## src/rtl/sequence_stimulus_driver.sv

```systemverilog
// sequence_stimulus_driver: steps a 4-bit sequence index with a step clock for an evaluation run, then holds the result.
// Optional looping over LOOPS passes is compiled in with SEQUENCE_DRIVER_LOOP_EN.
module sequence_stimulus_driver #(
    parameter int CYCLES_PER_STEP = 64,
    parameter int LOOPS = 2
) (
    input  logic       iClock,
    input  logic       iReset,
    input  logic       iStart,
    input  logic [4:0] iSequenceLength,
    input  logic       iAck,
    output logic       oProcessing,
    output logic       oKeepResult,
    output logic       oClockLevel,
    output logic [3:0] oCurrentSequence,
    output logic       oBusy,
    output logic       oDone
);
    typedef enum logic [1:0] {IDLE, RUN, HOLD} state_t;

    state_t      state_q;
    logic [15:0] cnt_q;
    logic [15:0] cnt_d;
    logic [4:0]  len_q;
    logic [4:0]  len_d;
    logic        proc_q, keep_q, clk_q, busy_q, done_q;
    logic [3:0]  seq_q;
    logic        step_end, seq_end, last_pass;

    assign len_d    = (iSequenceLength == 5'd0 || iSequenceLength > 5'd16) ? 5'd16 : iSequenceLength;
    assign cnt_d    = cnt_q + 16'd1;
    assign step_end = cnt_q == 16'(CYCLES_PER_STEP - 1);
    assign seq_end  = {1'b0, seq_q} == len_q - 5'd1;

`ifdef SEQUENCE_DRIVER_LOOP_EN
    logic [7:0] pass_q;
    assign last_pass = pass_q == 8'(LOOPS - 1);
`else
    assign last_pass = 1'b1;
`endif

    always_ff @(posedge iClock) begin
        if (iReset) begin
            state_q <= IDLE;
            cnt_q   <= '0;
            len_q   <= '0;
            proc_q  <= 1'b0;
            keep_q  <= 1'b0;
            clk_q   <= 1'b0;
            seq_q   <= '0;
            busy_q  <= 1'b0;
            done_q  <= 1'b0;
`ifdef SEQUENCE_DRIVER_LOOP_EN
            pass_q  <= '0;
`endif
        end else begin
            case (state_q)
                IDLE: if (iStart) begin
                    state_q <= RUN;
                    len_q   <= len_d;
                    cnt_q   <= '0;
                    proc_q  <= 1'b1;
                    keep_q  <= 1'b0;
                    clk_q   <= 1'b1;
                    seq_q   <= '0;
                    busy_q  <= 1'b1;
`ifdef SEQUENCE_DRIVER_LOOP_EN
                    pass_q  <= '0;
`endif
                end
                RUN: if (!step_end) begin
                    cnt_q <= cnt_d;
                end else if (seq_end && last_pass) begin
                    // step clock and index stay frozen for the consumer
                    state_q <= HOLD;
                    cnt_q   <= '0;
                    proc_q  <= 1'b0;
                    keep_q  <= 1'b1;
                    done_q  <= 1'b1;
                end else begin
                    cnt_q <= '0;
                    clk_q <= ~clk_q;
                    seq_q <= seq_end ? 4'd0 : seq_q + 4'd1;
`ifdef SEQUENCE_DRIVER_LOOP_EN
                    if (seq_end) pass_q <= pass_q + 8'd1;
`endif
                end
                HOLD: begin
                    done_q <= 1'b0;
                    if (iAck) begin
                        state_q <= IDLE;
                        keep_q  <= 1'b0;
                        clk_q   <= 1'b0;
                        seq_q   <= '0;
                        busy_q  <= 1'b0;
                    end
                end
                default: state_q <= IDLE;
            endcase
        end
    end

    assign oProcessing      = proc_q;
    assign oKeepResult      = keep_q;
    assign oClockLevel      = clk_q;
    assign oCurrentSequence = seq_q;
    assign oBusy            = busy_q;
    assign oDone            = done_q;
endmodule

```

## config.mk

```make
export PLATFORM = ihp-sg13g2
export DESIGN_NAME = sequence_stimulus_driver
export DESIGN_NICKNAME = d
export VERILOG_FILES = /design/src/rtl/sequence_stimulus_driver.sv
export SDC_FILE = /design/constraint.sdc
export NUM_CORES = 1
export LEC_CHECK = 0
export ABC_AREA = 1
export ABC_CLOCK_PERIOD_IN_PS = 1500
export BUFFER_PORTS_ARGS = -buffer_cell sg13g2_buf_2
export CAP_MARGIN = 20
export CELL_PAD_IN_SITES_DETAIL_PLACEMENT = 1
export CELL_PAD_IN_SITES_GLOBAL_PLACEMENT = 2
export CORE_AREA = 24 24 117 120
export DETAILED_ROUTE_END_ITERATION = 10
export DIE_AREA = 0 0 141 144
export MAX_ROUTING_LAYER = Metal4
export PLACE_DENSITY_LB_ADDON = 0.15
export SETUP_SLACK_MARGIN = 0.05
export SYNTH_ARGS = -nofsm -noshare
export SYNTH_HDL_FRONTEND = slang
export SYNTH_SLANG_ARGS = --single-unit
```

## constraint.sdc

```tcl
create_clock -name iClock -period 1.5 [get_ports iClock]
set_clock_uncertainty 0.15 [all_clocks]
set_input_delay 0.3 -clock iClock [delete_from_list [all_inputs] [get_ports iClock]]
set_output_delay 0.3 -clock iClock [all_outputs]
set_load 0.005 [all_outputs]
```

* Yosys cells after proc, flatten, opt, wreduce, memory -nomap -nowiden
Index checks and enable logic that the tools add are counted.
Word-level totals: register bits 32, input port bits 9, output and inout bits 9, logic and storage cells 66
Operators by class: add/subtract/negate cells 3, magnitude comparators 1, equal/unequal tests 9, multiplexer cells 28, bitwise operators 1, reductions and logical operators 15
Operator list (number):
- 16-bit 2-to-1 mux | 2
- 16-bit case mux with 2 select lines | 1
- 16-bit by 1-bit adder with 16-bit output, second input constant | 1
- 16-bit by 6-bit == test with 1-bit output, second input constant | 1
- 4-bit 2-to-1 mux | 4
- 4-bit case mux with 3 select lines | 1
- 2-bit inequality test, second input constant | 5
- 5-bit AND reduction | 2
- 1-bit 2-to-1 mux | 9
- 2-bit 2-to-1 mux | 4
- 4-bit AND reduction | 2
- 1-bit case mux with 2 select lines | 3
- 1-bit case mux with 3 select lines | 2
- 2-bit case mux with 3 select lines | 1
- 3-bit AND reduction | 2
- 2-bit nonzero test | 3
- 4-bit by 5-bit == test with 1-bit output | 1
- 5-bit > comparator, second input constant | 1
- 5-bit logical NOT | 1
- 5-bit 2-to-1 mux | 1
- 5-bit by 1-bit subtractor with 5-bit output, second input constant | 1
- 4-bit by 1-bit adder with 4-bit output, second input constant | 1
- 2-bit AND reduction | 2
- 3-bit nonzero test | 1
- 5 further kinds | 5

* Depth between registers and ports, before layout
Gate-level depths: netlist of the first run.
depth in word-level cells 5, gate-level depth with buffers 10, mapped depth without buffers 10

* Least setup slack after synthesis of the first run
Ideal clock, no wire load.
path kind input port to flip-flop, start input port iStart, end register cnt_q[7], library setup time 0.139 ns, arrival 1.033 ns, slack 0.178 ns, cell stages on the path 10, buffers on the path 0, cell sequence inv_1 a21oi_2 inv_2 nor2b_1 nand2_1 inv_1 nand2_1 nor2_1 nor2_1 nor4_1
Between the ends: cells in the longest elaborated chain, start to end 2
Ends and longest elaborated chain:
- start: declaration | RTL line 9 | input logic iStart,
- 2-bit inequality test (no line)
- 2-bit AND reduction (no line)
- end signal: assignment | RTL line 72 | cnt_q <= cnt_d;
- end: declaration | RTL line 22 | logic [15:0] cnt_q;
Every way passes these cells. A chain may end at the register's enable or synchronous reset.

* Worst setup path in the final report of the first run
start register cnt_q[2], end register seq_q[2] (netlist: oCurrentSequence[2])
Between the ends: cells in the longest elaborated chain, start to end 3
Ends and longest elaborated chain:
- 16-bit by 6-bit == test with 1-bit output | RTL line 32 | assign step_end = cnt_q == 16'(CYCLES_PER_STEP - 1);
- 2-bit inequality test (no line)
- 5-bit AND reduction (no line)
- end signal: assignment | RTL line 83 | seq_q <= seq_end ? 4'd0 : seq_q + 4'd1;
- end: declaration | RTL line 27 | logic [3:0] seq_q;
Every way passes these cells.

==> flow_summary.json, run 1 <==
{
  "grt.total_usage_pct": 6.24,
  "fin_area_sq_um": 3860,
  "numCtsBuffers": 9,
  "synth_cell_types": 25,
  "synth_area_leaders": "dfrbpq_1 (50%), nand2_1 (8.9%), a21oi_1 (7.3%), nor2_1 (6.3%), inv_1 (4.9%)",
  "worstPathRequired_ps": 1440,
  "powerDensity_nw_per_um2": 499,
  "min_to": "len_q[2]",
  "area_growth_pct": 23.8,
  "synth_area_per_cell_sq_um": 14.2,
  "reg2regPathDepth": 9,
  "mostFrequentLayoutCell": "nand2_1",
  "wl_per_cell_um": 21.2,
  "start_util_pct": 37.0,
  "preCtsSetupSlack_ps": 52.0,
  "grt_pass1_wl_um": 10400,
  "hp-start": "iSequenceLength[2]",
  "r2r_start": "cnt_q[2]",
  "die_h_um": 144,
  "timing.rr.end": "oCurrentSequence[2]",
  "dpl_cell_area_sq_um": 3620,
  "dieArea_sq_um": 20300,
  "tightest_slew_ps": 194,
  "routabilityCongestion": 0.620,
  "cap_violations": 0,
  "antenna_found_initial": 0,
  "synth_cells": 220,
  "drv_fanout": 0,
  "port_buffers": 17,
  "layout_common_cells": "nand2_1 (35), tiehi (32), inv_1 (28), dfrbpq_1 (26), buf_1 (26)",
  "ys_ff_latch": 32,
  "path_max_fanout": 7,
  "insertion_delay_ps": 220,
  "synth-compound-area-share_pct": 14.0,
  "synth-simple-area-share_pct": 27.7,
  "vias_per_cell": 5.35,
  "clock_path_buffers": 2,
  "r2r_slack_ps": 80,
  "crit_chain": "nand3_1 > nor2_2 > buf_1 > nand4_1 > o21ai_1 > buf_2 > nand2_2 > nand2_1 > a21oi_1",
  "synthMuxAreaShare_pct": 0,
  "htree_levels": 3,
  "dr.pass1.iters": 4,
  "clk_pin_slew_ps": 40,
  "drtAntennaViolNets": 0,
  "dieWidth_um": 141,
  "route.detailed.drc": 0,
  "design.core.area_sq_um": 8400,
  "grt_max_degree": 9,
  "fmax_mhz": 704,
  "grt_overflow": 0,
  "ys_seq_area_share_pct": 50.4,
  "fin_crit_ps": 1420,
  "cpPeakStageDelay_ps": 200,
  "postLayoutCoreUtil_pct": 45.9,
  "setup_viol": 0,
  "ir_worst_vdd_mv": 2.97,
  "yosysTopAreaCellShare_pct": 50.4,
  "final_layout_size_suffix_gt1_share_pct": 15.5,
  "whs_ps": 118,
  "crit_type": "reg2reg",
  "status": "complete, no violations",
  "hold_viol_final": 0,
  "synth_comb_area_leader": "simple AND/OR/NAND/NOR gates",
  "ys_warn_count": 1,
  "nets": 314,
  "num_vias": 1622,
  "endpoint_kind": "flip-flop",
  "grt_pass1_vias": 1725,
  "start_kind": "flip-flop",
  "ios": 18,
  "cpMaxStageDelayCell": "dfrbpq_2",
  "min_path_type": "in2reg",
  "min_path_cells": 3,
  "cts_tree": "done",
  "fin_crit_sh_pct": 94.7,
  "antennaDiodeCount": 0,
  "synthXorXnorAreaFrac_pct": 1.86,
  "drv_slew": 0,
  "worst_slack_ps": 79.0,
  "syn_area_sq_um": 3110,
  "hpwlAfterDp_um": 5060,
  "slew_headroom_pct": 92.3,
  "yosys.area.top_type": "dfrbpq_1",
  "n_tap_cell": 0,
  "drt-total-wl_um": 6420,
  "drtIter0Drc": 72,
  "cts-root-buf": "buf_4",
  "numClockSinks": 32,
  "rows": 24,
  "rsz0062_at_grt": "true",
  "cp.arrival_ps": 1360,
  "leakagePower_nw": 267
}
where the power goes:
group	internal, mW	switching [mW]	total (mW)
clock	0.219	0.204	0.424
combinational	0.0900	0.165	0.255
sequential	1.22	0.0263	1.25
kinds of logic after synthesis:
group                  count (synthesis)
AO/OA/AOI/OAI                         46
XOR/XNOR                               4
other                                  1
buffers and inverters                 32
flip-flops                            32
AND/OR/NAND/NOR                      105
metrics by stage:
stage / power [mW] / instances / TNS (ps)
6_report: 1.93 / 303 / 0
5_1_grt: 2.02 / 303 / -246
4_1_cts: 1.94 / 294 / 0
3_5_place_dp: 1.51 / 285 / 0
3_3_place_gp: 1.51 / 285 / 0
2_1_floorplan: 1.40 / 251 / 0
worst max-delay path: cells and delay by family, from the launching register on:
kind	cells	cell delay, ps
AOI/OAI and AO/OA	2	190
buffers and inverters	2	220
DFF	1	200
and+or+nand+nor	5	540
routing by layer:
layer | vias to the layer above | wire length [um] | track usage (%)
Metal1 | 894 | - | -
Metal5 | - | 0 | -
Metal3 | 6 | 2800 | 7.32
Metal4 | 0 | 42 | 0
Metal2 | 722 | 3570 | 11.1
cell type report:
type                    instances  area [sq um]
multi-input cells             155          1380
flip-flops and latches         32          1580
repair buffers                 46           370
fillers                       626          4550
clock buffers                   9           131
tie cells                      32           232
inverters                      29           160
worst max-delay path by stage:
stage	from	to	slack, ps
floorplan	iStart	cnt_q[7]	180
global placement	iStart	cnt_q[7]	60
detailed placement	iStart	cnt_q[7]	50
CTS	cnt_q[1]	cnt_q[15]	80
global route	cnt_q[5]	cnt_q[15]	-50
finish	cnt_q[2]	oCurrentSequence[2]	80
registers in the layout, indices dropped and copies added, names as in the netlist:
signal and count:
cnt_q 16, len_q 5, oCurrentSequence 4, state_q 2, oBusy 1, oClockLevel 1
oDone 1, oKeepResult 1, oProcessing 1
synth_stat cells:
| library cell | count |
|---|---|
| dfrbpq_1 | 32 |
| a21o_1 | 2 |
| a21oi_2 | 1 |
| nand2b_1 | 1 |
| a221oi_1 | 1 |
| nand2_2 | 1 |
| nor4_1 | 3 |
| tiehi | 1 |
| nor2b_1 | 3 |
| buf_1 | 3 |
| nor3_1 | 9 |
| and2_1 | 1 |
| inv_1 | 28 |
| xnor2_1 | 3 |
| inv_2 | 1 |
| nor3_2 | 1 |
| o21ai_1 | 16 |
| nand3_1 | 14 |
| xor2_1 | 1 |
| a22oi_1 | 1 |
| nor2_2 | 1 |
| a21oi_1 | 25 |
| nor2_1 | 27 |
| nand2_1 | 38 |
| nand4_1 | 6 |
what timing repair did:
item,CTS,global route
setup buffers,0,9
hold buffers,0,0
setup endpoints to repair,4,14
gates resized for setup,1,13
pin swaps,0,6
hold endpoints to repair,0,0
No activity file was read; power rests on OpenSTA's default activity.
==> inputs of run 2 (changes only) <==
--- a/config.mk
+++ b/config.mk
@@ -16,6 +16,7 @@
 export DIE_AREA = 0 0 141 144
 export MAX_ROUTING_LAYER = Metal4
 export PLACE_DENSITY_LB_ADDON = 0.15
+export REMOVE_ABC_BUFFERS = 1
 export SETUP_SLACK_MARGIN = 0.05
 export SYNTH_ARGS = -nofsm -noshare
 export SYNTH_HDL_FRONTEND = slang
==> run 2 against run 1 <==
Against the previous run:
- power grew 0.75%
- via count is 0.99% higher
- sequential power hardly changed
- global-route usage increased by 0.30 points
- register-to-register slack is essentially flat
- largest power group unchanged
- sequential share of layout area up 0.12 points
- cell count down 0.99%
- hold slack lost 25 ps
- setup slack got worse by 15 ps
==> flow_summary.json, run 2 (synthesized netlist as in run 1, its figures left out) <==
{
  "clock_path_buffers": 2,
  "crit_buf_inv": 1,
  "vias_per_cell": 5.46,
  "num_vias": 1638,
  "drtAntennaViolNets": 0,
  "grt_pass1_vias": 1737,
  "setup_viol": 0,
  "dieArea_sq_um": 20300,
  "path_common_cell": "nand4_1",
  "worstPathRequired_ps": 1460,
  "insertion_delay_ps": 230,
  "cpPeakStageDelay_ps": 210,
  "drt-total-wl_um": 6550,
  "placedCellCount": 282,
  "path_max_fanout": 4,
  "hp-start": "iReset",
  "htree_levels": 3,
  "slew_headroom_pct": 92.0,
  "final_cells": 300,
  "powerDensity_nw_per_um2": 504,
  "grt.total_usage_pct": 6.54,
  "cpMaxStageDelayCell": "nand4_1",
  "rows": 24,
  "final_layout_size_suffix_gt1_share_pct": 16.7,
  "fmax_mhz": 697,
  "design.core.area_sq_um": 8400,
  "power.total_mw": 1.94,
  "whs_ps": 92.5,
  "crit_start": "cnt_q[5]",
  "nets": 311,
  "leakagePower_nw": 267,
  "endpoint_kind": "flip-flop",
  "hold_viol_final": 0,
  "largest_reg_flops": 16,
  "rsz0062_at_grt": "true",
  "cap_violations": 0,
  "port_buffers": 17,
  "n_tap_cell": 0,
  "antennaDiodeCount": 0,
  "start_util_pct": 37.0,
  "grt_max_degree": 9,
  "top_register": "cnt_q",
  "drtIter0Drc": 100,
  "fin_crit_ps": 1440,
  "ir_worst_vdd_mv": 3.96,
  "layout_common_cells": "nand2_1 (33), tiehi (32), inv_1 (28), nor2_1 (25), dfrbpq_1 (25)",
  "wl_per_cell_um": 21.8,
  "routabilityCongestion": 0.592,
  "grt_pass1_wl_um": 10500,
  "route.detailed.drc": 0,
  "min_path_type": "in2reg",
  "cp.arrival_ps": 1390,
  "crit_type": "reg2reg",
  "crit_family": "simple AND/OR/NAND/NOR gates",
  "cts_tree": "done",
  "finalSetupTns_ps": 0,
  "numCtsBuffers": 9,
  "crit_chain": "nand3_1 > nor2_2 > nand4_1 > nor3_2 > nand4_1 > inv_1 > a21oi_1 > nor2_1",
  "drv_slew": 0,
  "clk_pin_slew_ps": 40,
  "area_growth_pct": 23.6,
  "mostFrequentLayoutCell": "nand2_1",
  "cts-root-buf": "buf_4",
  "ios": 18,
  "numClockSinks": 32,
  "hpwlAfterDp_um": 5040,
  "die_h_um": 144,
  "fin_crit_sh_pct": 95.7,
  "r2r_start": "cnt_q[5]",
  "start_kind": "flip-flop",
  "drv_fanout": 0,
  "dr.pass1.iters": 4,
  "r2r_slack_ps": 60,
  "dieWidth_um": 141,
  "status": "complete, no violations",
  "antenna_found_initial": 0,
  "grt_overflow": 0,
  "tightest_slew_ps": 200
}
-- run 2: cell types whose count changed in the layout (fill, tap and decap cells not counted), sizes merged --
| cell | delta |
|---|---|
| buf | -3 |
-- run 2: final timing paths --
kind                       to  cells past startpoint
hold / removal       len_q[4]                      2
hold reg to reg   oKeepResult                      2
setup reg to reg    cnt_q[15]                      8
setup / recovery    cnt_q[15]                      8
-- run 2: metal layers --
metal	share of wire (%)	global-route usage [%]	wire (um)
Metal2	55	12.1	3590
Metal3	44	7.34	2910
Metal4	0.72	0	47
Metal5	0	-	0
-- run 2: what timing repair did --
item                                    in CTS  in global routing
hold buffers                                 0                  0
endpoints found under the setup margin       2                 15
setup buffers                                2                  8
resized for setup                            1                 17
pin swaps                                    2                 10
-- run 2: through the flow --
step	worst slack, ps	utilization, %	area [sq um]
3_3_place_gp	40.8	42.8	3600
2_1_floorplan	103	-	3320
6_report	64.4	45.8	3850
4_1_cts	29.3	44.5	3740
3_5_place_dp	29.4	42.8	3600
5_1_grt	-63.9	45.8	3850
-- run 2: final cells by class --
class / count / area (sq um)
multi-input combinational: 155 / 1400
inverter: 29 / 160
sequential: 32 / 1580
clock buffer: 9 / 131
fill: 623 / 4560
tie: 32 / 232
timing repair buffer: 43 / 347
-- run 2: power by group --
| group | switching, mW | internal (mW) |
|---|---|---|
| registers | 0.0264 | 1.22 |
| clock network | 0.210 | 0.219 |
| logic | 0.170 | 0.0942 |
==> inputs of run 3 (changes only) <==
--- a/config.mk
+++ b/config.mk
@@ -17,7 +17,7 @@
 export MAX_ROUTING_LAYER = Metal4
 export PLACE_DENSITY_LB_ADDON = 0.15
 export REMOVE_ABC_BUFFERS = 1
-export SETUP_SLACK_MARGIN = 0.05
+export SETUP_SLACK_MARGIN = 0.1
 export SYNTH_ARGS = -nofsm -noshare
 export SYNTH_HDL_FRONTEND = slang
 export SYNTH_SLANG_ARGS = --single-unit
==> run 3 against run 2 <==
Against the previous run:
- cell count increased by 8.7%
- maximum frequency shrank 3.5%
- final area rose by 6.7%
- wire length increased by 6.8%
- register-to-register slack worse by 50 ps
==> flow_summary.json, run 3 (synthesized netlist as in run 1, its figures left out) <==
{
  "die_h_um": 144,
  "rows": 24,
  "insertion_delay_ps": 230,
  "dpl_cell_area_sq_um": 3600,
  "crit_type": "reg2reg",
  "p_sw_uw": 420,
  "p_clk_share_pct": 21.9,
  "setup_viol": 0,
  "endpoint_kind": "flip-flop",
  "clk_pin_slew_ps": 40,
  "grt.total_usage_pct": 6.79,
  "numClockSinks": 32,
  "htree_levels": 3,
  "worstPathRequired_ps": 1460,
  "cap_violations": 0,
  "mostFrequentLayoutCell": "buf_1",
  "cts-root-buf": "buf_4",
  "hold_viol_final": 0,
  "grt_max_degree": 9,
  "route.detailed.drc": 0,
  "fmax_mhz": 672,
  "dieArea_sq_um": 20300,
  "status": "complete, no violations",
  "rsz0062_at_grt": "true",
  "wl_per_cell_um": 21.4,
  "start_kind": "flip-flop",
  "path_max_fanout": 4,
  "dr.pass1.iters": 4,
  "reg2regPathDepth": 13,
  "nets": 337,
  "start_util_pct": 37.0,
  "area_growth_pct": 31.9,
  "dieWidth_um": 141,
  "port_buffers": 17,
  "crit_buf_inv": 9,
  "clock_path_buffers": 2,
  "drv_slew": 0,
  "min_path_type": "in2reg",
  "leakagePower_nw": 250,
  "vias_per_cell": 5.34,
  "hp-start": "iReset",
  "ir_worst_vdd_mv": 3.26,
  "design.core.area_sq_um": 8400,
  "p_comb_share_pct": 14.8,
  "layout_common_cells": "buf_1 (48), tiehi (32), inv_1 (27), dfrbpq_1 (26), nand2_1 (25)",
  "drv_fanout": 0,
  "finalSetupTns_ps": 0,
  "largest_reg_flops": 16,
  "grt_overflow": 0,
  "drtIter0Drc": 116,
  "min_path_cells": 2,
  "final_layout_size_suffix_gt1_share_pct": 20.9,
  "drt-total-wl_um": 6990,
  "intPower_mw": 1.55,
  "cpPeakStageDelay_ps": 190,
  "timing.rr.end": "cnt_q[6]",
  "n_tap_cell": 0,
  "cts_hold_buf": 0,
  "routabilityCongestion": 0.592,
  "fin_area_sq_um": 4110,
  "tightest_slew_ps": 192,
  "grt_pass1_wl_um": 11000,
  "powerDensity_nw_per_um2": 479,
  "numCtsBuffers": 9,
  "r2r_slack_ps": 10,
  "pwr-share-seq_pct": 63.3,
  "cpMaxStageDelayCell": "dfrbpq_2",
  "cts_tree": "done",
  "hpwlAfterDp_um": 5040,
  "r2r_start": "cnt_q[3]",
  "p_sw_share_pct": 21.4,
  "antenna_found_initial": 0,
  "top_register": "cnt_q",
  "cp.arrival_ps": 1450,
  "slew_headroom_pct": 92.3,
  "antennaDiodeCount": 0,
  "power.total_mw": 1.97,
  "crit_chain": "nand3_1 > nor2_2 > buf_1 > buf_1 > buf_1 > buf_1 > buf_1 > buf_1 > buf_1 > buf_1 > buf_1 > a21o_1 > a21oi_1",
  "num_vias": 1741,
  "crit_family": "buffers and inverters",
  "grt_pass1_vias": 1823,
  "ios": 18,
  "min_to": "len_q[4]",
  "drtAntennaViolNets": 0,
  "fin_crit_ps": 1490,
  "path_common_cell": "buf_1",
  "fin_crit_sh_pct": 99.2
}
[run 3: changes by cell type in the layout (fill, tap and decap cells not counted), sizes merged]
cell,change
buf,+26
[run 3: worst max-delay path by stage]
stage | startpoint | endpoint | slack [ps] | depth (start not counted)
after floorplan | state_q[0] | cnt_q[7] | 100 | 6
after global placement | iStart | cnt_q[7] | 40 | 11
after detailed placement | iStart | cnt_q[7] | 30 | 11
after CTS | cnt_q[5] | cnt_q[15] | 50 | 8
after global routing | cnt_q[3] | cnt_q[6] | -100 | 13
final | cnt_q[3] | cnt_q[6] | 10 | 13
[run 3: what timing repair did]
action | CTS | global route
setup endpoints to repair | 8 | 18
pin swaps | 4 | 16
resized for setup | 4 | 32
setup buffers | 21 | 14
[run 3: metrics by stage]
step | cells | hold WS (ps) | setup slack (ps) | util, %
after CTS | 312 | 88.1 | 51.7 | 46.2
after global placement | 282 | 137 | 40.8 | 42.8
final | 326 | 89.6 | 12.2 | 48.9
after global routing | 326 | 80.4 | -96.0 | 48.9
after detailed placement | 282 | 143 | 29.4 | 42.8
after floorplan | 248 | 119 | 103 | -
[run 3: cell type report]
| class | instances | area, sq um |
|---|---|---|
| clock buffer | 9 | 131 |
| fill | 619 | 4300 |
| inverter | 29 | 161 |
| multi-input combinational | 155 | 1470 |
| sequential | 32 | 1580 |
| tie | 32 | 232 |
| timing repair buffer | 69 | 539 |
[run 3: worst register-to-register path, delay by kind of cell (launching register included)]
kind	cells	stage delay (ps)
simple gates	2	270
buf+inv	9	620
flops	1	190
compound gates	2	150
[run 3: power by group through the flow]
stage | Clock (mW) | Sequential [mW] | Combinational, mW
after floorplan | 0 | 1.25 | 0.146
after global placement | 0 | 1.26 | 0.254
after detailed placement | 0 | 1.26 | 0.257
after CTS | 0.446 | 1.24 | 0.262
after global routing | 0.489 | 1.25 | 0.329
final | 0.430 | 1.24 | 0.291
[run 3: routing by layer]
| metal | vias to the layer above | global-route usage, % | routed length [um] | share of wire (%) |
|---|---|---|---|---|
| Metal1 | 935 | - | - | - |
| Metal2 | 786 | 12.6 | 3930 | 56 |
| Metal3 | 20 | 7.50 | 2980 | 43 |
| Metal4 | 0 | 0.0663 | 84 | 1.2 |
| Metal5 | - | - | 0 | 0 |
